--- src/rtl/instruction_fetch_unit.sv ---
// instruction_fetch_unit: PC owner issuing in-order imem word reads, buffering {pc,instr} for decode.
//  Ports:
//   clk, rst_n                       clock, asynchronous active-low reset
//   imem_req_valid/ready, imem_addr  read request to the instruction memory (held until accepted)
//   imem_rsp_valid, imem_rsp_data    in-order read responses, never back-pressured
//   redirect_valid, redirect_pc      taken branch/jump: flush buffer, drop in-flight data, refetch
//   if_valid/ready, if_instr, if_pc, if_pc_plus4  head of the fetch buffer toward decode
module instruction_fetch_unit #(
  parameter logic [31:0] RESET_PC = 32'h0000_0000,
  parameter int MAX_OUT = 2,
  parameter int FB_DEPTH = 4
) (
  input  logic        clk,
  input  logic        rst_n,
  output logic        imem_req_valid,
  input  logic        imem_req_ready,
  output logic [31:0] imem_addr,
  input  logic        imem_rsp_valid,
  input  logic [31:0] imem_rsp_data,
  input  logic        redirect_valid,
  input  logic [31:0] redirect_pc,
  output logic        if_valid,
  input  logic        if_ready,
  output logic [31:0] if_instr,
  output logic [31:0] if_pc,
  output logic [31:0] if_pc_plus4
);
  localparam int FAW = FB_DEPTH > 1 ? $clog2(FB_DEPTH) : 1;
  localparam int QAW = MAX_OUT > 1 ? $clog2(MAX_OUT) : 1;
  localparam int CW = $clog2(FB_DEPTH + 1);
  localparam logic [CW-1:0] MAX_C = CW'(MAX_OUT);
  localparam logic [CW-1:0] FB_FULL = CW'(FB_DEPTH);
  localparam logic [CW:0] DEPTH_C = (CW+1)'(FB_DEPTH);
  localparam logic [FAW-1:0] FB_LAST = FAW'(FB_DEPTH - 1);
  localparam logic [QAW-1:0] Q_LAST = QAW'(MAX_OUT - 1);
  logic [31:0] pc;
  logic [CW-1:0] out_cnt, drop_cnt, fb_cnt;
  logic [FAW-1:0] fb_rd, fb_wr;
  logic [QAW-1:0] q_rd, q_wr;
  logic [31:0] q_pc [MAX_OUT];
  logic [31:0] fb_pc [FB_DEPTH];
  logic [31:0] fb_instr [FB_DEPTH];
  logic issue, push, pop;
  // Credit: every outstanding read already owns a buffer slot, so responses can never overflow.
  assign imem_req_valid = rst_n && out_cnt < MAX_C && ({1'b0, out_cnt} + {1'b0, fb_cnt}) < DEPTH_C && !redirect_valid;
  assign imem_addr = pc;
  assign issue = imem_req_valid && imem_req_ready;
  assign push = imem_rsp_valid && drop_cnt == '0 && !redirect_valid;
  assign pop = if_valid && if_ready && !redirect_valid;
  assign if_valid = fb_cnt != '0;
  assign if_instr = fb_instr[fb_rd];
  assign if_pc = fb_pc[fb_rd];
  assign if_pc_plus4 = if_pc + 32'd4;
  always_ff @(posedge clk or negedge rst_n)
    if (!rst_n) begin
      pc <= RESET_PC;
      out_cnt <= '0;
      drop_cnt <= '0;
      fb_cnt <= '0;
      fb_rd <= '0;
      fb_wr <= '0;
      q_rd <= '0;
      q_wr <= '0;
      for (int i = 0; i < FB_DEPTH; i++) begin
        fb_pc[i] <= '0;
        fb_instr[i] <= '0;
      end
    end else begin
      out_cnt <= out_cnt + CW'(issue) - CW'(imem_rsp_valid);
      if (issue) q_wr <= q_wr == Q_LAST ? '0 : q_wr + 1'b1;
      if (imem_rsp_valid) q_rd <= q_rd == Q_LAST ? '0 : q_rd + 1'b1;
      if (redirect_valid) begin
        // Every read still in flight after this cycle belongs to the old path.
        pc <= {redirect_pc[31:2], 2'b00};
        drop_cnt <= out_cnt - CW'(imem_rsp_valid);
        fb_cnt <= '0;
        fb_rd <= '0;
        fb_wr <= '0;
      end else begin
        if (issue) pc <= pc + 32'd4;
        if (imem_rsp_valid && drop_cnt != '0) drop_cnt <= drop_cnt - 1'b1;
        if (push) begin
          fb_pc[fb_wr] <= q_pc[q_rd];
          fb_instr[fb_wr] <= imem_rsp_data;
          fb_wr <= fb_wr == FB_LAST ? '0 : fb_wr + 1'b1;
        end
        if (pop) fb_rd <= fb_rd == FB_LAST ? '0 : fb_rd + 1'b1;
        fb_cnt <= fb_cnt + CW'(push) - CW'(pop);
      end
    end
  always_ff @(posedge clk)
    if (issue) q_pc[q_wr] <= pc;
  a_no_overflow: assert property (@(posedge clk) disable iff (!rst_n) !(push && !pop && fb_cnt == FB_FULL));
endmodule

--- config.mk ---
export PLATFORM = ihp-sg13g2
export DESIGN_NAME = instruction_fetch_unit
export DESIGN_NICKNAME = d
export VERILOG_FILES = /design/src/rtl/instruction_fetch_unit.sv
export SDC_FILE = /design/constraint.sdc
export NUM_CORES = 1
export LEC_CHECK = 0
export ABC_AREA = 1
export BUFFER_PORTS_ARGS = -buffer_cell sg13g2_buf_2
export CELL_PAD_IN_SITES_DETAIL_PLACEMENT = 2
export CELL_PAD_IN_SITES_GLOBAL_PLACEMENT = 2
export CORE_UTILIZATION = 39
export DETAILED_ROUTE_END_ITERATION = 8
export MAX_ROUTING_LAYER = Metal4
export PLACE_DENSITY_LB_ADDON = 0.1
export SLEW_MARGIN = 20
export SYNTH_ARGS = -nofsm -noshare
export SYNTH_HDL_FRONTEND = slang
export SYNTH_SLANG_ARGS = --single-unit
--- constraint.sdc ---
create_clock -name clk -period 3.1 [get_ports clk]
set_input_delay 0.155 -clock clk [delete_from_list [all_inputs] [get_ports clk]]
set_output_delay 0.155 -clock clk [all_outputs]
set_load 0.02 [all_outputs]
Word-level counts from Yosys, hierarchy flattened

Memories as Yosys holds them, arrays and structs flattened.
Index checks and enable logic that the tools add are counted.

Flip-flop bits (word level): 303
RAM bits: 64
Bits of input ports: 70
Output and inout bits: 130
Word-level logic and storage cells: 84
Memories kept: 1

Memory list:

| memory | depth | width | rd ports | clocked after Yosys merged registers in | write ports | line | RTL |
|---|---|---|---|---|---|---|---|
| q_pc   | 2     | 32    | 1        | 0                                       | 1           | 40   | `logic [31:0] q_pc [MAX_OUT];` |

Add/sub/neg operators: 13
Magnitude comparators: 5
Equal/unequal tests: 2
Muxes and demuxes: 25
Bitwise operators: 3
Reductions and logical operators: 19

Operators with widths:

| operator                                                 | number |
|---|---|
| bitwise mux 128 bit                                      | 2 |
| 2-to-1 mux 32 bit                                        | 7 |
| binary-select mux 32 bit (select 2 bit)                  | 2 |
| adder 32 x 3 -> 32 bit, second input constant            | 2 |
| demux 32 bit (select 2 bit)                              | 1 |
| 2-to-1 mux 2 bit                                         | 6 |
| logical AND 1 bit                                        | 10 |
| 2-to-1 mux 3 bit                                         | 3 |
| subtractor 3 x 1 -> 3 bit                                | 3 |
| nonzero test 2 bit                                       | 4 |
| adder 3 x 1 -> 3 bit                                     | 2 |
| greater-or-equal comparator 3 bit, second input constant | 2 |
| NOT 2 -> 3 bit                                           | 2 |
| nonzero test 3 bit                                       | 2 |
| adder 2 x 1 -> 2 bit, second input constant              | 2 |
| adder 3 x 3 -> 4 bit                                     | 1 |
| == test 2 bit, second input constant                     | 2 |
| < comparator 4 x 3 -> 1 bit, second input constant       | 1 |
| 2-to-1 mux 1 bit                                         | 4 |
| logical NOT 3 bit                                        | 1 |
| < comparator 3 x 1 -> 1 bit, second input constant       | 1 |
| < comparator 3 x 2 -> 1 bit, second input constant       | 1 |
| subtractor 3 x 1 -> 3 bit, second input constant         | 1 |
| adder 1 bit, second input constant                       | 2 |
| other kinds (3)                                          | 3 |

Logic depth before layout (Yosys ltp)

Gate-level depths: netlist (run 1).

Depth after elaboration: 7
Gate-level depth with buffers: 21
Gate-level depth less buffers: 18

Least setup slack after synthesis (run 1)

OpenSTA, ideal clock, no wires.

Kind: register to output
Start point: reg fb_rd[0]
End point: out if_pc_plus4[30]
Data arrival time: 2.265 ns
Data required time: 2.945 ns
Path slack: 0.680 ns
Cell stages (with the launch flop): 18
Path buffers: 2
Cell sequence: dfrbpq_1 -> buf_8 -> buf_8 -> nand2_2 -> nand2_1 -> nor2b_1 -> nor2_1 -> nand2_1 -> nor3_2 -> nand4_1 -> nor3_2 -> nand4_1 -> nor3_2 -> nand4_1 -> nor3_2 -> nand4_1 -> nor3_2 -> xor2_1

Word-level cells in the longest chain between the ends: 5

Ends and longest elaborated chain:

| what                                                  | line | RTL |
|---|---|---|
| from (decl)                                           | 38   | `logic [FAW-1:0] fb_rd, fb_wr;` |
| from (signal assigned)                                | 87   | `if (pop) fb_rd <= fb_rd == FB_LAST ? '0 : fb_rd + 1'b1;` |
| NOT 2 -> 3 bit (not written as such)                  | 52   | `assign if_pc = fb_pc[fb_rd];` |
| binary-select mux 32 bit (select 2 bit)               | 52   |  |
| 2-to-1 mux 32 bit (not written as such) (2 in series) | 52   |  |
| via if_pc[2]                                          | 25   | `output logic [31:0] if_pc,` |
| adder 32 x 3 -> 32 bit                                | 53   | `assign if_pc_plus4 = if_pc + 32'd4;` |
| to (decl)                                             | 26   | `output logic [31:0] if_pc_plus4` |

The timed path passes the listed nets, and every way through them passes these cells. The select of a mux whose other input is x is not followed.

Worst setup path in the final report (run 1)

Start point: reg fb_rd[0]
End point: out if_pc_plus4[6]

Word-level cells in the longest chain between the ends: 5

Ends and longest elaborated chain:

| what                                                  | line |
|---|---|
| NOT 2 -> 3 bit (not written as such)                  | 52 |
| binary-select mux 32 bit (select 2 bit)               | 52 |
| 2-to-1 mux 32 bit (not written as such) (2 in series) | 52 |
| adder 32 x 3 -> 32 bit                                | 53 |

Every way passes these cells. The select of a mux whose other input is x is not followed.

==> results of run 1 <==
[final cells by class]
type / count / area, sq um
Sequential cell: 353 / 17300
Clock inverter: 1 / 5.44
Inverter: 149 / 842
Fill cell: 4901 / 40400
Tie cell: 66 / 479
Clock buffer: 58 / 2630
Multi-Input combinational cell: 1201 / 11600
Timing Repair Buffer: 490 / 4070
[metal layers]
metal | wire (microns) | global-route usage | share of wire | vias up
Metal1 | - | - | - | 7272
Metal2 | 38600 | 0.217 | 0.52 | 6594
Metal3 | 34500 | 0.160 | 0.47 | 83
Metal4 | 598 | 0 | 0.0081 | 0
Metal5 | 0 | - | 0 | -
[repair_timing]
action | 4_1_cts | 5_1_grt
setup buffers | 8 | 67
gates resized for setup | 3 | 44
setup endpoints to repair | 8 | 16
pin swaps | 5 | 30
[report_power, final]
part | total (uW) | internal (uW) | switching (uW)
sequential | 7930 | 7560 | 375
clock | 4130 | 2720 | 1410
combinational | 3710 | 1380 | 2340
total | 15800 | 11700 | 4120
[cells in the final DEF (no fill, tap or decap), drive strengths merged]
master	n
a21o	1
a21oi	225
a221oi	1
a22oi	62
and2	3
and3	1
buf	548
dfrbpq	353
inv	150
mux2	109
nand2	322
nand2b	23
nand3	33
nand3b	5
nand4	14
nor2	156
nor2b	7
nor3	21
nor4	1
o21ai	180
tiehi	60
tielo	6
xnor2	31
xor2	6
[state kept, by name (all words and copies together) (netlist names)]
signal	cells
fb_instr	128
fb_cnt	3
fb_wr	2
q_pc	60
q_wr	1
q_rd	1
imem_addr	30
fb_rd	2
fb_pc	120
drop_cnt	3
out_cnt	3
[critical path: cells and delay by family (launching register included)]
| kind | cells | cell delay (ps) |
|---|---|---|
| flops | 1 | 260 |
| buf+inv | 26 | 2100 |
| simple gates | 6 | 450 |
[through the flow]
stage	cell area (sq um)	setup TNS [ps]
4_1_cts	36300	0
2_1_floorplan	31200	0
6_report	36900	-325
3_5_place_dp	33500	0
5_1_grt	36900	-2540
3_3_place_gp	33500	0
[final timing paths]
check                                    startpoint                         to  cells past startpoint
hold reg to reg               q_pc[0][25]$_DFFE_PP_      q_pc[0][25]$_DFFE_PP_                      2
setup reg to reg           imem_addr[2]$_DFFE_PN0P_  imem_addr[29]$_DFFE_PN0P_                     19
setup / recovery               fb_rd[0]$_DFFE_PN0P_             if_pc_plus4[6]                     32
min in group asynchronous                     rst_n      fb_pc[58]$_DFFE_PN0P_                      1
max in group asynchronous                     rst_n   fb_instr[49]$_DFFE_PN0P_                      6
hold / removal                       redirect_pc[3]   imem_addr[3]$_DFFE_PN0P_                      3
[cells by family after synthesis]
group | count (synthesis)
and+or+nand+nor | 586
AOI/OAI and AO/OA | 469
DFF | 353
buffers and inverters | 285
muxes | 109
xor gates and xnor gates | 37
other | 2
==> report_table.html, run 1 <==
<table>
<tr><th>Metric</th><th>Value</th></tr>
<tr><th colspan="2">Outcome</th></tr>
<tr><td>Run status</td><td>complete, but fails checks</td></tr>
<tr><td>Violated checks</td><td>negative setup slack</td></tr>
<tr><th colspan="2">Clock tree</th></tr>
<tr><td>Number of buffers inserted by hold repair at cts</td><td>0</td></tr>
<tr><td>H-tree depth</td><td>3</td></tr>
<tr><td>Max Buffers Root-to-Sink</td><td>3</td></tr>
<tr><td>Clock latency at the later pin of the worst-skew pair</td><td>280 ps</td></tr>
<tr><td>Clock slew seen by the registers of the worst setup and hold paths</td><td>20 ps</td></tr>
<tr><td>Total number of clock tree sinks</td><td>353</td></tr>
<tr><td>Root Buffer</td><td>sg13g2_buf_16</td></tr>
<tr><td>CTS Buf Count</td><td>54</td></tr>
<tr><td>CTS tree</td><td>built</td></tr>
<tr><th colspan="2">Cells and area</th></tr>
<tr><td>Final core occ</td><td>0.477</td></tr>
<tr><td>Area added between synthesis and finish</td><td>20.2%</td></tr>
<tr><td>Post-route non-filler standard cell count</td><td>2318</td></tr>
<tr><td>Ratio of cells with drive above 1 in the final layout</td><td>0.145</td></tr>
<tr><td>Antenna diodes</td><td>0</td></tr>
<tr><td>Net count reported at finish</td><td>2385</td></tr>
<tr><th colspan="2">Synth</th></tr>
<tr><td>Synthesized-area fraction occupied by xor and xnor cells</td><td>0.0175</td></tr>
<tr><td>Yosys top cell area share</td><td>0.563</td></tr>
<tr><td>Largest family of logic cells by synthesized area</td><td>simple AND/OR/NAND/NOR gates</td></tr>
<tr><td>Cell variety after synth</td><td>32</td></tr>
<tr><td>Fraction of the mapped netlist area in compound gates</td><td>0.142</td></tr>
<tr><td>Multiplexer area fraction after synthesis</td><td>0.0644</td></tr>
<tr><td>Dominant cell by count in the synthesized netlist</td><td>sg13g2_dfrbpq_1</td></tr>
<tr><td>Synthesized netlist cell count</td><td>1841</td></tr>
<tr><td>Cell area after synthesis</td><td>30700 sq um</td></tr>
<tr><td>Basic-gate share of the synthesized area counting and, or, nand and nor cells</td><td>0.151</td></tr>
<tr><td>Top area cells in the synthesized netlist</td><td>sg13g2_dfrbpq_1, sg13g2_nand2_1, sg13g2_a21oi_1, sg13g2_mux2_1, sg13g2_o21ai_1</td></tr>
<tr><td>Post-synth top cells</td><td>sg13g2_dfrbpq_1, sg13g2_nand2_1, sg13g2_a21oi_1</td></tr>
<tr><td>Number of synthesis warnings</td><td>1</td></tr>
<tr><td>Post-synthesis cell type with the largest combined area</td><td>sg13g2_dfrbpq_1</td></tr>
<tr><td>Synthesis-stage register bit count</td><td>353</td></tr>
<tr><td>Sequential element share of the synthesized area</td><td>0.563</td></tr>
<tr><td>Mean instance size in the synthesized netlist</td><td>16.7 sq um</td></tr>
<tr><td>Primary FF master, synth</td><td>sg13g2_dfrbpq_1</td></tr>
<tr><th colspan="2">Critical path</th></tr>
<tr><td>Capturing element type of the critical path</td><td>primary output</td></tr>
<tr><td>Cell type of the slowest stage on the worst timing path</td><td>sg13g2_dfrbpq_2</td></tr>
<tr><td>Data required time of the worst path</td><td>2940 ps</td></tr>
<tr><td>Critical path's most frequent cell</td><td>sg13g2_buf_1</td></tr>
<tr><td>Crit path arrival time</td><td>3110 ps</td></tr>
<tr><td>Launching element type of the critical path</td><td>register</td></tr>
<tr><td>Category of the most critical setup path</td><td>reg2out</td></tr>
<tr><td>Worst-path maximum fanout</td><td>8</td></tr>
<tr><td>Crit path largest cell delay</td><td>260 ps</td></tr>
<tr><td>Worst R2R Setup Slack</td><td>350 ps</td></tr>
<tr><th colspan="2">Global route</th></tr>
<tr><td>Pin count of the biggest net entering global routing</td><td>9</td></tr>
<tr><td>First-pass GRT wire length</td><td>110000 microns</td></tr>
<tr><td>Antenna violations before repair</td><td>0</td></tr>
<tr><td>Total routing resource utilization after global routing</td><td>0.128</td></tr>
<tr><td>Remaining global-route overflow</td><td>0</td></tr>
<tr><td>Vias in the first global route</td><td>15600</td></tr>
<tr><th colspan="2">STA</th></tr>
<tr><td>Final setup viols</td><td>5</td></tr>
<tr><td>Number of failing hold endpoints at the final stage</td><td>0</td></tr>
<tr><td>Maximum achievable frequency</td><td>306 MHz</td></tr>
<tr><td>Smallest setup slack after layout</td><td>-168 ps</td></tr>
<tr><td>Final clock skew</td><td>6.45 ps</td></tr>
<tr><td>Unrepaired setup endpoints after global routing</td><td>true</td></tr>
<tr><td>Worst Max-Slew Pin Slew</td><td>534 ps</td></tr>
<tr><td>Post-route clock period utilization</td><td>1.05</td></tr>
<tr><td>Max-slew headroom at the worst pin</td><td>0.787</td></tr>
<tr><td>Pins over their slew limit</td><td>0</td></tr>
<tr><td>Min cycle time layout</td><td>3270 ps</td></tr>
<tr><td>Fin Hold WS</td><td>70.2 ps</td></tr>
<tr><td>Number of max-fanout violations in the final report</td><td>0</td></tr>
<tr><th colspan="2">Detailed routing</th></tr>
<tr><td>DRT Pass-1 Iters</td><td>4</td></tr>
<tr><td>Vias per inst</td><td>6.02</td></tr>
<tr><td>Avg WL per Cell</td><td>31.8 microns</td></tr>
<tr><td>Number of DRC violations after detailed-routing iteration 0</td><td>539</td></tr>
<tr><td>DRT Wirelength</td><td>73700 microns</td></tr>
<tr><td>Number of nets with antenna violations after routing</td><td>0</td></tr>
<tr><td>Via Count</td><td>13900</td></tr>
<tr><td>DRC Markers</td><td>0</td></tr>
<tr><th colspan="2">Place</th></tr>
<tr><td>Number of placed instances with taps included</td><td>2184</td></tr>
<tr><td>Port Buffer Count</td><td>191</td></tr>
<tr><td>Minimum setup slack after placement</td><td>93.8 ps</td></tr>
<tr><td>GP Congestion</td><td>0.635</td></tr>
<tr><td>DP HPWL</td><td>55400 microns</td></tr>
<tr><th colspan="2">Floorplanning</th></tr>
<tr><td>I/O pin count</td><td>200</td></tr>
<tr><td>Die span in x</td><td>316 microns</td></tr>
<tr><td>Effective utilization at floorplan</td><td>0.397</td></tr>
<tr><td>Die area</td><td>99700 sq um</td></tr>
<tr><td>Number of well taps</td><td>0</td></tr>
<tr><td>Core Rows</td><td>73</td></tr>
<tr><td>Height of the die</td><td>316 microns</td></tr>
<tr><td>Core Area</td><td>77400 sq um</td></tr>
<tr><th colspan="2">Pwr</th></tr>
<tr><td>Total power after layout</td><td>15800 uW</td></tr>
<tr><td>Peak ir drop on the vdd network</td><td>0.0134 V</td></tr>
<tr><td>Total power per unit cell area</td><td>427 nW/um^2</td></tr>
<tr><td>Leakage power figure</td><td>2.69 uW</td></tr>
<tr><th colspan="2">Run</th></tr>
<tr><td>Max_cap viols</td><td>0</td></tr>
<tr><th colspan="2">Min path</th></tr>
<tr><td>Type of the tightest min-delay check</td><td>in2reg</td></tr>
</table>
(Power assumes the default switching activity.)
==> run 2: changes to the inputs <==
PLACE_DENSITY = 0.85   (was not set)
PLACE_DENSITY_LB_ADDON = not set   (was 0.1)
==> run 2 against run 1 <==
Compared with the run above:
- hold slack improved by 9.6 ps
- register-to-register slack got worse by 70 ps
- final cell count increased by 1.0%
- the run still ends with negative setup slack unresolved
==> report_table.html, run 2 (same netlist as run 1, synthesis figures left out) <==
<table>
<tr><th>Metric</th><th>Value</th></tr>
<tr><th colspan="2">Outcome</th></tr>
<tr><td>Run status</td><td>complete, but fails checks</td></tr>
<tr><td>Violated checks</td><td>negative setup slack</td></tr>
<tr><th colspan="2">Critical path</th></tr>
<tr><td>Launching element type of the critical path</td><td>register</td></tr>
<tr><td>Worst setup path startpoint</td><td>fb_rd[0]$_DFFE_PN0P_</td></tr>
<tr><td>Category of the most critical setup path</td><td>reg2out</td></tr>
<tr><td>Crit path arrival time</td><td>3240 ps</td></tr>
<tr><td>Capturing element type of the critical path</td><td>primary output</td></tr>
<tr><td>Crit path largest cell delay</td><td>260 ps</td></tr>
<tr><td>Worst R2R Setup Slack</td><td>280 ps</td></tr>
<tr><td>Number of buffer and inverter instances along the worst setup path</td><td>18</td></tr>
<tr><td>Reg-to-reg startpoint</td><td>imem_addr[2]$_DFFE_PN0P_</td></tr>
<tr><td>Logic depth of the worst path, buffers included</td><td>27</td></tr>
<tr><td>Cell type of the slowest stage on the worst timing path</td><td>sg13g2_dfrbpq_2</td></tr>
<tr><td>Data required time of the worst path</td><td>2940 ps</td></tr>
<tr><td>Critical path's most frequent cell</td><td>sg13g2_buf_1</td></tr>
<tr><td>R2R Path End</td><td>imem_addr[28]$_DFFE_PN0P_</td></tr>
<tr><td>Crit path capture</td><td>if_pc_plus4[16]</td></tr>
<tr><td>Worst-path maximum fanout</td><td>7</td></tr>
<tr><td>Gate family responsible for the most delay along the worst path</td><td>buffers and inverters</td></tr>
<tr><td>Worst r2r path cells</td><td>20</td></tr>
<tr><th colspan="2">Global route</th></tr>
<tr><td>Total routing resource utilization after global routing</td><td>0.136</td></tr>
<tr><td>Vias in the first global route</td><td>15900</td></tr>
<tr><td>Pin count of the biggest net entering global routing</td><td>9</td></tr>
<tr><td>Antenna violations before repair</td><td>0</td></tr>
<tr><td>Remaining global-route overflow</td><td>0</td></tr>
<tr><td>First-pass GRT wire length</td><td>117000 microns</td></tr>
<tr><th colspan="2">Clock tree</th></tr>
<tr><td>Root Buffer</td><td>sg13g2_buf_16</td></tr>
<tr><td>Clock slew seen by the registers of the worst setup and hold paths</td><td>30 ps</td></tr>
<tr><td>CTS Buf Count</td><td>54</td></tr>
<tr><td>Number of buffers inserted by hold repair at cts</td><td>0</td></tr>
<tr><td>Clock latency at the later pin of the worst-skew pair</td><td>290 ps</td></tr>
<tr><td>H-tree depth</td><td>3</td></tr>
<tr><td>Max Buffers Root-to-Sink</td><td>3</td></tr>
<tr><td>Total number of clock tree sinks</td><td>353</td></tr>
<tr><td>CTS tree</td><td>built</td></tr>
<tr><th colspan="2">STA</th></tr>
<tr><td>Worst Max-Slew Pin Slew</td><td>670 ps</td></tr>
<tr><td>Smallest setup slack after layout</td><td>-300 ps</td></tr>
<tr><td>Min cycle time layout</td><td>3400 ps</td></tr>
<tr><td>Number of failing hold endpoints at the final stage</td><td>0</td></tr>
<tr><td>Maximum achievable frequency</td><td>294 MHz</td></tr>
<tr><td>Final setup viols</td><td>11</td></tr>
<tr><td>Post-route clock period utilization</td><td>1.10</td></tr>
<tr><td>Pins over their slew limit</td><td>0</td></tr>
<tr><td>Max-slew headroom at the worst pin</td><td>0.733</td></tr>
<tr><td>Number of max-fanout violations in the final report</td><td>0</td></tr>
<tr><td>Final clock skew</td><td>16.3 ps</td></tr>
<tr><td>Fin Hold WS</td><td>79.8 ps</td></tr>
<tr><td>Unrepaired setup endpoints after global routing</td><td>true</td></tr>
<tr><th colspan="2">Floorplanning</th></tr>
<tr><td>I/O pin count</td><td>200</td></tr>
<tr><td>Die area</td><td>99700 sq um</td></tr>
<tr><td>Core Area</td><td>77400 sq um</td></tr>
<tr><td>Die span in x</td><td>316 microns</td></tr>
<tr><td>Core Rows</td><td>73</td></tr>
<tr><td>Height of the die</td><td>316 microns</td></tr>
<tr><td>Effective utilization at floorplan</td><td>0.397</td></tr>
<tr><td>Number of well taps</td><td>0</td></tr>
<tr><th colspan="2">Detailed routing</th></tr>
<tr><td>Metal2 Wirelength</td><td>46700 microns</td></tr>
<tr><td>DRC Markers</td><td>0</td></tr>
<tr><td>Via Count</td><td>15200</td></tr>
<tr><td>DRT Pass-1 Iters</td><td>4</td></tr>
<tr><td>Avg WL per Cell</td><td>36.6 microns</td></tr>
<tr><td>Routed length on Metal3</td><td>36200 microns</td></tr>
<tr><td>Number of DRC violations after detailed-routing iteration 0</td><td>808</td></tr>
<tr><td>Total length of routed Metal4 wires</td><td>2760 microns</td></tr>
<tr><td>Vias per inst</td><td>6.49</td></tr>
<tr><td>Number of nets with antenna violations after routing</td><td>0</td></tr>
<tr><td>DRT Wirelength</td><td>85700 microns</td></tr>
<tr><th colspan="2">Cells and area</th></tr>
<tr><td>Commonest non-fill, non-tap cell in the layout</td><td>sg13g2_dfrbpq_1</td></tr>
<tr><td>Biggest regs</td><td>fb_instr x128, fb_pc x120, q_pc x60</td></tr>
<tr><td>Post-route cell area</td><td>37200 sq um</td></tr>
<tr><td>Storage cell area</td><td>17300 sq um</td></tr>
<tr><td>Most frequent cells in the layout</td><td>sg13g2_dfrbpq_1, sg13g2_nand2_1, sg13g2_buf_1, sg13g2_a21oi_1, sg13g2_buf_2</td></tr>
<tr><td>Antenna diodes</td><td>0</td></tr>
<tr><td>Number of flip-flops in the largest register</td><td>128</td></tr>
<tr><td>Count of fill cells added during filler insertion</td><td>4863</td></tr>
<tr><td>Area of the multi-input gates</td><td>11600 sq um</td></tr>
<tr><td>Ratio of cells with drive above 1 in the final layout</td><td>0.148</td></tr>
<tr><td>Net count reported at finish</td><td>2409</td></tr>
<tr><td>Largest register by flop count</td><td>fb_instr</td></tr>
<tr><td>Area added between synthesis and finish</td><td>21.0%</td></tr>
<tr><th colspan="2">Place</th></tr>
<tr><td>GP Congestion</td><td>0.633</td></tr>
<tr><td>DP HPWL</td><td>56800 microns</td></tr>
<tr><td>Post-detailed-placement cell area</td><td>33500 sq um</td></tr>
<tr><td>Port Buffer Count</td><td>191</td></tr>
<tr><td>Minimum setup slack after placement</td><td>25.3 ps</td></tr>
<tr><th colspan="2">Run</th></tr>
<tr><td>Max_cap viols</td><td>0</td></tr>
<tr><th colspan="2">Pwr</th></tr>
<tr><td>Leakage power figure</td><td>2.69 uW</td></tr>
<tr><td>Total power per unit cell area</td><td>434 nW/um^2</td></tr>
<tr><td>Peak ir drop on the vdd network</td><td>0.00645 V</td></tr>
<tr><th colspan="2">Min path</th></tr>
<tr><td>Type of the tightest min-delay check</td><td>in2reg</td></tr>
<tr><td>Hold Startpoint</td><td>redirect_pc[7]</td></tr>
</table>
==> run 2: changes by cell type in the layout (fill, tap and decap cells not counted), moves of 2 or more <==
cell	before	now
sg13g2_buf_1	272	292
sg13g2_buf_2	205	209
sg13g2_buf_4	8	5
sg13g2_inv_2	11	14
sg13g2_buf_16	58	60
sg13g2_inv_1	137	135
==> run 2: cell type report <==
class                      instances  share of cell area
tie                               66              0.0129
clock inverter                     1            0.000146
timing repair buffer             514               0.116
sequential                       353               0.465
multi-input combinational       1201               0.312
clock buffer                      58              0.0707
inverter                         149              0.0226
==> run 2: through the flow <==
step           power [uW]  instances  utilization  setup TNS, ps
6_report            16100       2342        0.481          -1270
4_1_cts             15900       2268        0.470              0
3_5_place_dp        11700       2186        0.434              0
2_1_floorplan       10100       1905            -              0
3_3_place_gp        11500       2186        0.434              0
5_1_grt             16800       2342        0.481          -5020
==> run 2: timing repair <==
| item | 4_1_cts | 5_1_grt |
|---|---|---|
| gates resized for setup | 10 | 49 |
| pin swaps | 9 | 25 |
| endpoints found under the setup margin | 9 | 18 |
| setup buffers | 23 | 78 |
==> run 2: routing by layer <==
layer / part of all wire / up-vias / global-route usage
Metal1: - / 7341 / -
Metal2: 0.54 / 7504 / 0.243
Metal3: 0.42 / 344 / 0.159
Metal4: 0.032 / 0 / 0.00158
Metal5: 0 / - / -
==> run 2: worst reg2reg max path, stage delays in order, from the launching register on <==
cell             delay [ps]
sg13g2_dfrbpq_1         230
sg13g2_nand2_2          100
sg13g2_nor2_2            90
sg13g2_nand2_2           90
sg13g2_nor2_2           100
sg13g2_nand3_1          190
sg13g2_nor2_2           130
sg13g2_nand2_2           90
sg13g2_nor2_2           110
sg13g2_nand4_1          170
sg13g2_nor3_2           200
sg13g2_nand4_1          150
sg13g2_buf_2            110
sg13g2_nor3_2           140
sg13g2_nand4_1          150
sg13g2_buf_2            120
sg13g2_nor3_2           220
sg13g2_nand2_2          100
sg13g2_nand2_1           50
sg13g2_nand4_1          100
sg13g2_nand2_1           50
==> run 2: how the worst min path moves through the flow <==
| stage | endpoint | slack (ps) | depth (start not counted) |
|---|---|---|---|
| after floorplan | drop_cnt[0]$_DFFE_PN0P_ | 250 | 0 |
| after global placement | q_pc[0][10]$_DFFE_PP_ | 280 | 2 |
| after detailed placement | q_pc[1][2]$_DFFE_PP_ | 280 | 2 |
| after CTS | fb_instr[23]$_DFFE_PN0P_ | 40 | 3 |
| after global routing | imem_addr[7]$_DFFE_PN0P_ | 60 | 3 |
| final | imem_addr[7]$_DFFE_PN0P_ | 80 | 3 |
==> run 2: where the power goes <==
part           internal, uW  total [uW]  switching, uW
clock                  2720        4220           1500
combinational          1420        3940           2520
sequential             7560        7970            409
==> run 3: changes to the inputs <==
CORE_ASPECT_RATIO = 0.7   (was not set)
==> run 3 against run 2 <==
Compared with the run above:
- the flow now finishes without violations
- via count shrank 5.7%
- critical path depth is 6 lower
- combinational power shrank 2%
- core utilization decreased by 0.53 points
- first-iteration DRC count down 21%
- register-to-register slack about the same
- die area increased by 0.32%
==> report_table.html, run 3 (same netlist as run 1, synthesis figures left out) <==
<table>
<tr><th>Metric</th><th>Value</th></tr>
<tr><th colspan="2">Outcome</th></tr>
<tr><td>Run status</td><td>complete, no violations</td></tr>
<tr><th colspan="2">Detailed routing</th></tr>
<tr><td>DRT Wirelength</td><td>79100 microns</td></tr>
<tr><td>Vias per inst</td><td>6.25</td></tr>
<tr><td>Number of DRC violations after detailed-routing iteration 0</td><td>637</td></tr>
<tr><td>Number of nets with antenna violations after routing</td><td>0</td></tr>
<tr><td>Via Count</td><td>14300</td></tr>
<tr><td>DRT Pass-1 Iters</td><td>4</td></tr>
<tr><td>Routed length on Metal3</td><td>34200 microns</td></tr>
<tr><td>DRC Markers</td><td>0</td></tr>
<tr><td>Metal2 Wirelength</td><td>43900 microns</td></tr>
<tr><td>Avg WL per Cell</td><td>34.5 microns</td></tr>
<tr><td>Total length of routed Metal4 wires</td><td>1100 microns</td></tr>
<tr><th colspan="2">Clock tree</th></tr>
<tr><td>Total number of clock tree sinks</td><td>353</td></tr>
<tr><td>H-tree depth</td><td>3</td></tr>
<tr><td>Number of buffers inserted by hold repair at cts</td><td>0</td></tr>
<tr><td>CTS tree</td><td>built</td></tr>
<tr><td>Clock latency at the later pin of the worst-skew pair</td><td>280 ps</td></tr>
<tr><td>Max Buffers Root-to-Sink</td><td>3</td></tr>
<tr><td>CTS Buf Count</td><td>54</td></tr>
<tr><td>Root Buffer</td><td>sg13g2_buf_16</td></tr>
<tr><td>Clock slew seen by the registers of the worst setup and hold paths</td><td>30 ps</td></tr>
<tr><th colspan="2">Floorplanning</th></tr>
<tr><td>Core Area</td><td>77300 sq um</td></tr>
<tr><td>Height of the die</td><td>270 microns</td></tr>
<tr><td>Die span in x</td><td>371 microns</td></tr>
<tr><td>Core Rows</td><td>61</td></tr>
<tr><td>Effective utilization at floorplan</td><td>0.398</td></tr>
<tr><td>I/O pin count</td><td>200</td></tr>
<tr><td>Number of well taps</td><td>0</td></tr>
<tr><td>Die area</td><td>100000 sq um</td></tr>
<tr><th colspan="2">Min path</th></tr>
<tr><td>Hold EP</td><td>imem_addr[3]$_DFFE_PN0P_</td></tr>
<tr><td>Hold Startpoint</td><td>redirect_pc[3]</td></tr>
<tr><td>Worst hold path depth</td><td>3</td></tr>
<tr><td>Type of the tightest min-delay check</td><td>in2reg</td></tr>
<tr><th colspan="2">Global route</th></tr>
<tr><td>Antenna violations before repair</td><td>0</td></tr>
<tr><td>Remaining global-route overflow</td><td>0</td></tr>
<tr><td>Total routing resource utilization after global routing</td><td>0.139</td></tr>
<tr><td>Vias in the first global route</td><td>15800</td></tr>
<tr><td>Pin count of the biggest net entering global routing</td><td>9</td></tr>
<tr><td>First-pass GRT wire length</td><td>120000 microns</td></tr>
<tr><th colspan="2">Cells and area</th></tr>
<tr><td>Ratio of cells with drive above 1 in the final layout</td><td>0.146</td></tr>
<tr><td>Net count reported at finish</td><td>2359</td></tr>
<tr><td>Count of fill cells added during filler insertion</td><td>4861</td></tr>
<tr><td>Antenna diodes</td><td>0</td></tr>
<tr><td>Area added between synthesis and finish</td><td>19.5%</td></tr>
<tr><td>Biggest regs</td><td>fb_instr x128, fb_pc x120, q_pc x60</td></tr>
<tr><td>Largest register by flop count</td><td>fb_instr</td></tr>
<tr><td>Post-route cell area</td><td>36700 sq um</td></tr>
<tr><td>Commonest non-fill, non-tap cell in the layout</td><td>sg13g2_dfrbpq_1</td></tr>
<tr><td>Most frequent cells in the layout</td><td>sg13g2_dfrbpq_1, sg13g2_nand2_1, sg13g2_buf_1, sg13g2_a21oi_1, sg13g2_buf_2</td></tr>
<tr><td>Number of flip-flops in the largest register</td><td>128</td></tr>
<tr><th colspan="2">Critical path</th></tr>
<tr><td>Cell type of the slowest stage on the worst timing path</td><td>sg13g2_dfrbpq_2</td></tr>
<tr><td>Number of buffer and inverter instances along the worst setup path</td><td>7</td></tr>
<tr><td>Logic depth of the worst path, buffers included</td><td>21</td></tr>
<tr><td>Worst R2R Setup Slack</td><td>290 ps</td></tr>
<tr><td>Critical path's most frequent cell</td><td>sg13g2_nor3_2</td></tr>
<tr><td>Category of the most critical setup path</td><td>reg2out</td></tr>
<tr><td>Reg-to-reg startpoint</td><td>imem_addr[2]$_DFFE_PN0P_</td></tr>
<tr><td>Launching element type of the critical path</td><td>register</td></tr>
<tr><td>R2R Path End</td><td>imem_addr[31]$_DFFE_PN0P_</td></tr>
<tr><td>Gate family responsible for the most delay along the worst path</td><td>simple AND/OR/NAND/NOR gates</td></tr>
<tr><td>Worst-path maximum fanout</td><td>8</td></tr>
<tr><td>Capturing element type of the critical path</td><td>primary output</td></tr>
<tr><td>Crit path largest cell delay</td><td>220 ps</td></tr>
<tr><td>Data required time of the worst path</td><td>2940 ps</td></tr>
<tr><td>Worst path cell trace</td><td>buf_8 -&gt; buf_8 -&gt; nand2_2 -&gt; nand3_1 -&gt; nand2_2 -&gt; buf_1 -&gt; nor3_2 -&gt; nand4_1 -&gt; buf_2 -&gt; nor3_2 -&gt; nand4_1 -&gt; buf_2 -&gt; nor3_2 -&gt; nand4_1 -&gt; nor3_2 -&gt; nand4_1 -&gt; buf_4 -&gt; nor3_2 -&gt; nand3_1 -&gt; nand2_1 -&gt; buf_2</td></tr>
<tr><td>Crit path arrival time</td><td>2840 ps</td></tr>
<tr><td>Worst r2r path cells</td><td>21</td></tr>
<tr><th colspan="2">STA</th></tr>
<tr><td>Number of failing hold endpoints at the final stage</td><td>0</td></tr>
<tr><td>Number of max-fanout violations in the final report</td><td>0</td></tr>
<tr><td>Final setup viols</td><td>0</td></tr>
<tr><td>Maximum achievable frequency</td><td>334 MHz</td></tr>
<tr><td>Final clock skew</td><td>6.67 ps</td></tr>
<tr><td>Min cycle time layout</td><td>3000 ps</td></tr>
<tr><td>Worst Max-Slew Pin Slew</td><td>511 ps</td></tr>
<tr><td>Fin Hold WS</td><td>83.5 ps</td></tr>
<tr><td>Pins over their slew limit</td><td>0</td></tr>
<tr><td>Unrepaired setup endpoints after global routing</td><td>true</td></tr>
<tr><td>Post-route clock period utilization</td><td>0.967</td></tr>
<tr><td>Max-slew headroom at the worst pin</td><td>0.796</td></tr>
<tr><th colspan="2">Pwr</th></tr>
<tr><td>Switch share</td><td>0.269</td></tr>
<tr><td>Total power per unit cell area</td><td>435 nW/um^2</td></tr>
<tr><td>Peak ir drop on the vdd network</td><td>0.0131 V</td></tr>
<tr><td>Leakage power figure</td><td>2.71 uW</td></tr>
<tr><td>Clock network fraction of design power</td><td>0.260</td></tr>
<tr><td>Net Switching</td><td>4300 uW</td></tr>
<tr><td>Pint</td><td>11700 uW</td></tr>
<tr><td>Combinational Power Share</td><td>0.242</td></tr>
<tr><td>Sequential group share of total power</td><td>0.498</td></tr>
<tr><th colspan="2">Run</th></tr>
<tr><td>Max_cap viols</td><td>0</td></tr>
<tr><th colspan="2">Place</th></tr>
<tr><td>Post-detailed-placement cell area</td><td>33500 sq um</td></tr>
<tr><td>GP Congestion</td><td>0.667</td></tr>
<tr><td>Port Buffer Count</td><td>191</td></tr>
<tr><td>DP HPWL</td><td>59100 microns</td></tr>
</table>
run 3: changes by cell type in the layout (fill, tap and decap cells not counted), moves of 2 or more:
cell / change
sg13g2_nand2_1: +2
sg13g2_inv_1: +3
sg13g2_buf_2: -3
sg13g2_inv_2: -5
sg13g2_buf_16: -2
sg13g2_inv_4: +2
sg13g2_nand2_2: -2
sg13g2_buf_1: -46
run 3: worst max-delay path by stage:
stage                         start              end  slack, ps
4_1_cts        fb_rd[0]$_DFFE_PN0P_  if_pc_plus4[31]          5
3_5_place_dp   fb_rd[0]$_DFFE_PN0P_  if_pc_plus4[31]       -150
5_1_grt        fb_rd[0]$_DFFE_PN0P_  if_pc_plus4[31]       -120
3_3_place_gp   fb_rd[0]$_DFFE_PN0P_  if_pc_plus4[31]        150
2_1_floorplan  fb_rd[0]$_DFFE_PN0P_  if_pc_plus4[30]        680
6_report       fb_rd[0]$_DFFE_PN0P_  if_pc_plus4[31]        100
run 3: metrics by stage:
step	power (uW)	std cells	setup WS, ps	TNS (ps)	utilization
after floorplan	10100	1905	680	0	-
after global placement	11500	2181	155	0	0.433
after detailed placement	11700	2181	-149	-445	0.433
after CTS	15900	2258	5.17	0	0.470
after global routing	16600	2292	-116	-506	0.476
final	16000	2292	102	0	0.476
run 3: what timing repair did:
action,CTS,global route
setup buffers,18,36
endpoints found under the hold margin,0,0
gates resized for setup,5,48
pin swaps,8,31
endpoints found under the setup margin,9,17
run 3: cell type report:
cell class	instances	area, sq um	area share
flip-flops and latches	353	17300	0.471
multi-input cells	1201	11600	0.316
clock inverters	1	5.44	0.000148
tie cells	66	479	0.0130
inverters	149	844	0.0230
clock buffers	58	2630	0.0716
repair buffers	464	3880	0.106
run 3: power groups by stage:
| stage | combinational (uW) | clock (uW) | sequential [uW] |
|---|---|---|---|
| 2_1_floorplan | 2250 | 0 | 7860 |
| 3_3_place_gp | 3600 | 0 | 7940 |
| 3_5_place_dp | 3760 | 0 | 7990 |
| 4_1_cts | 3810 | 4170 | 7960 |
| 5_1_grt | 4250 | 4340 | 8030 |
| 6_report | 3870 | 4160 | 7960 |
run 3: tightest hold or removal path, cell delays in order:
cell and delay [ps]:
sg13g2_buf_2 60, sg13g2_inv_1 40, sg13g2_a221oi_1 70
run 3: layer usage:
| metal | track usage | vias to the layer above | part of all wire |
|---|---|---|---|
| Metal5 | - | - | 0 |
| Metal3 | 0.157 | 132 | 0.43 |
| Metal1 | - | 7229 | - |
| Metal4 | 0 | 0 | 0.014 |
| Metal2 | 0.254 | 6963 | 0.55 |
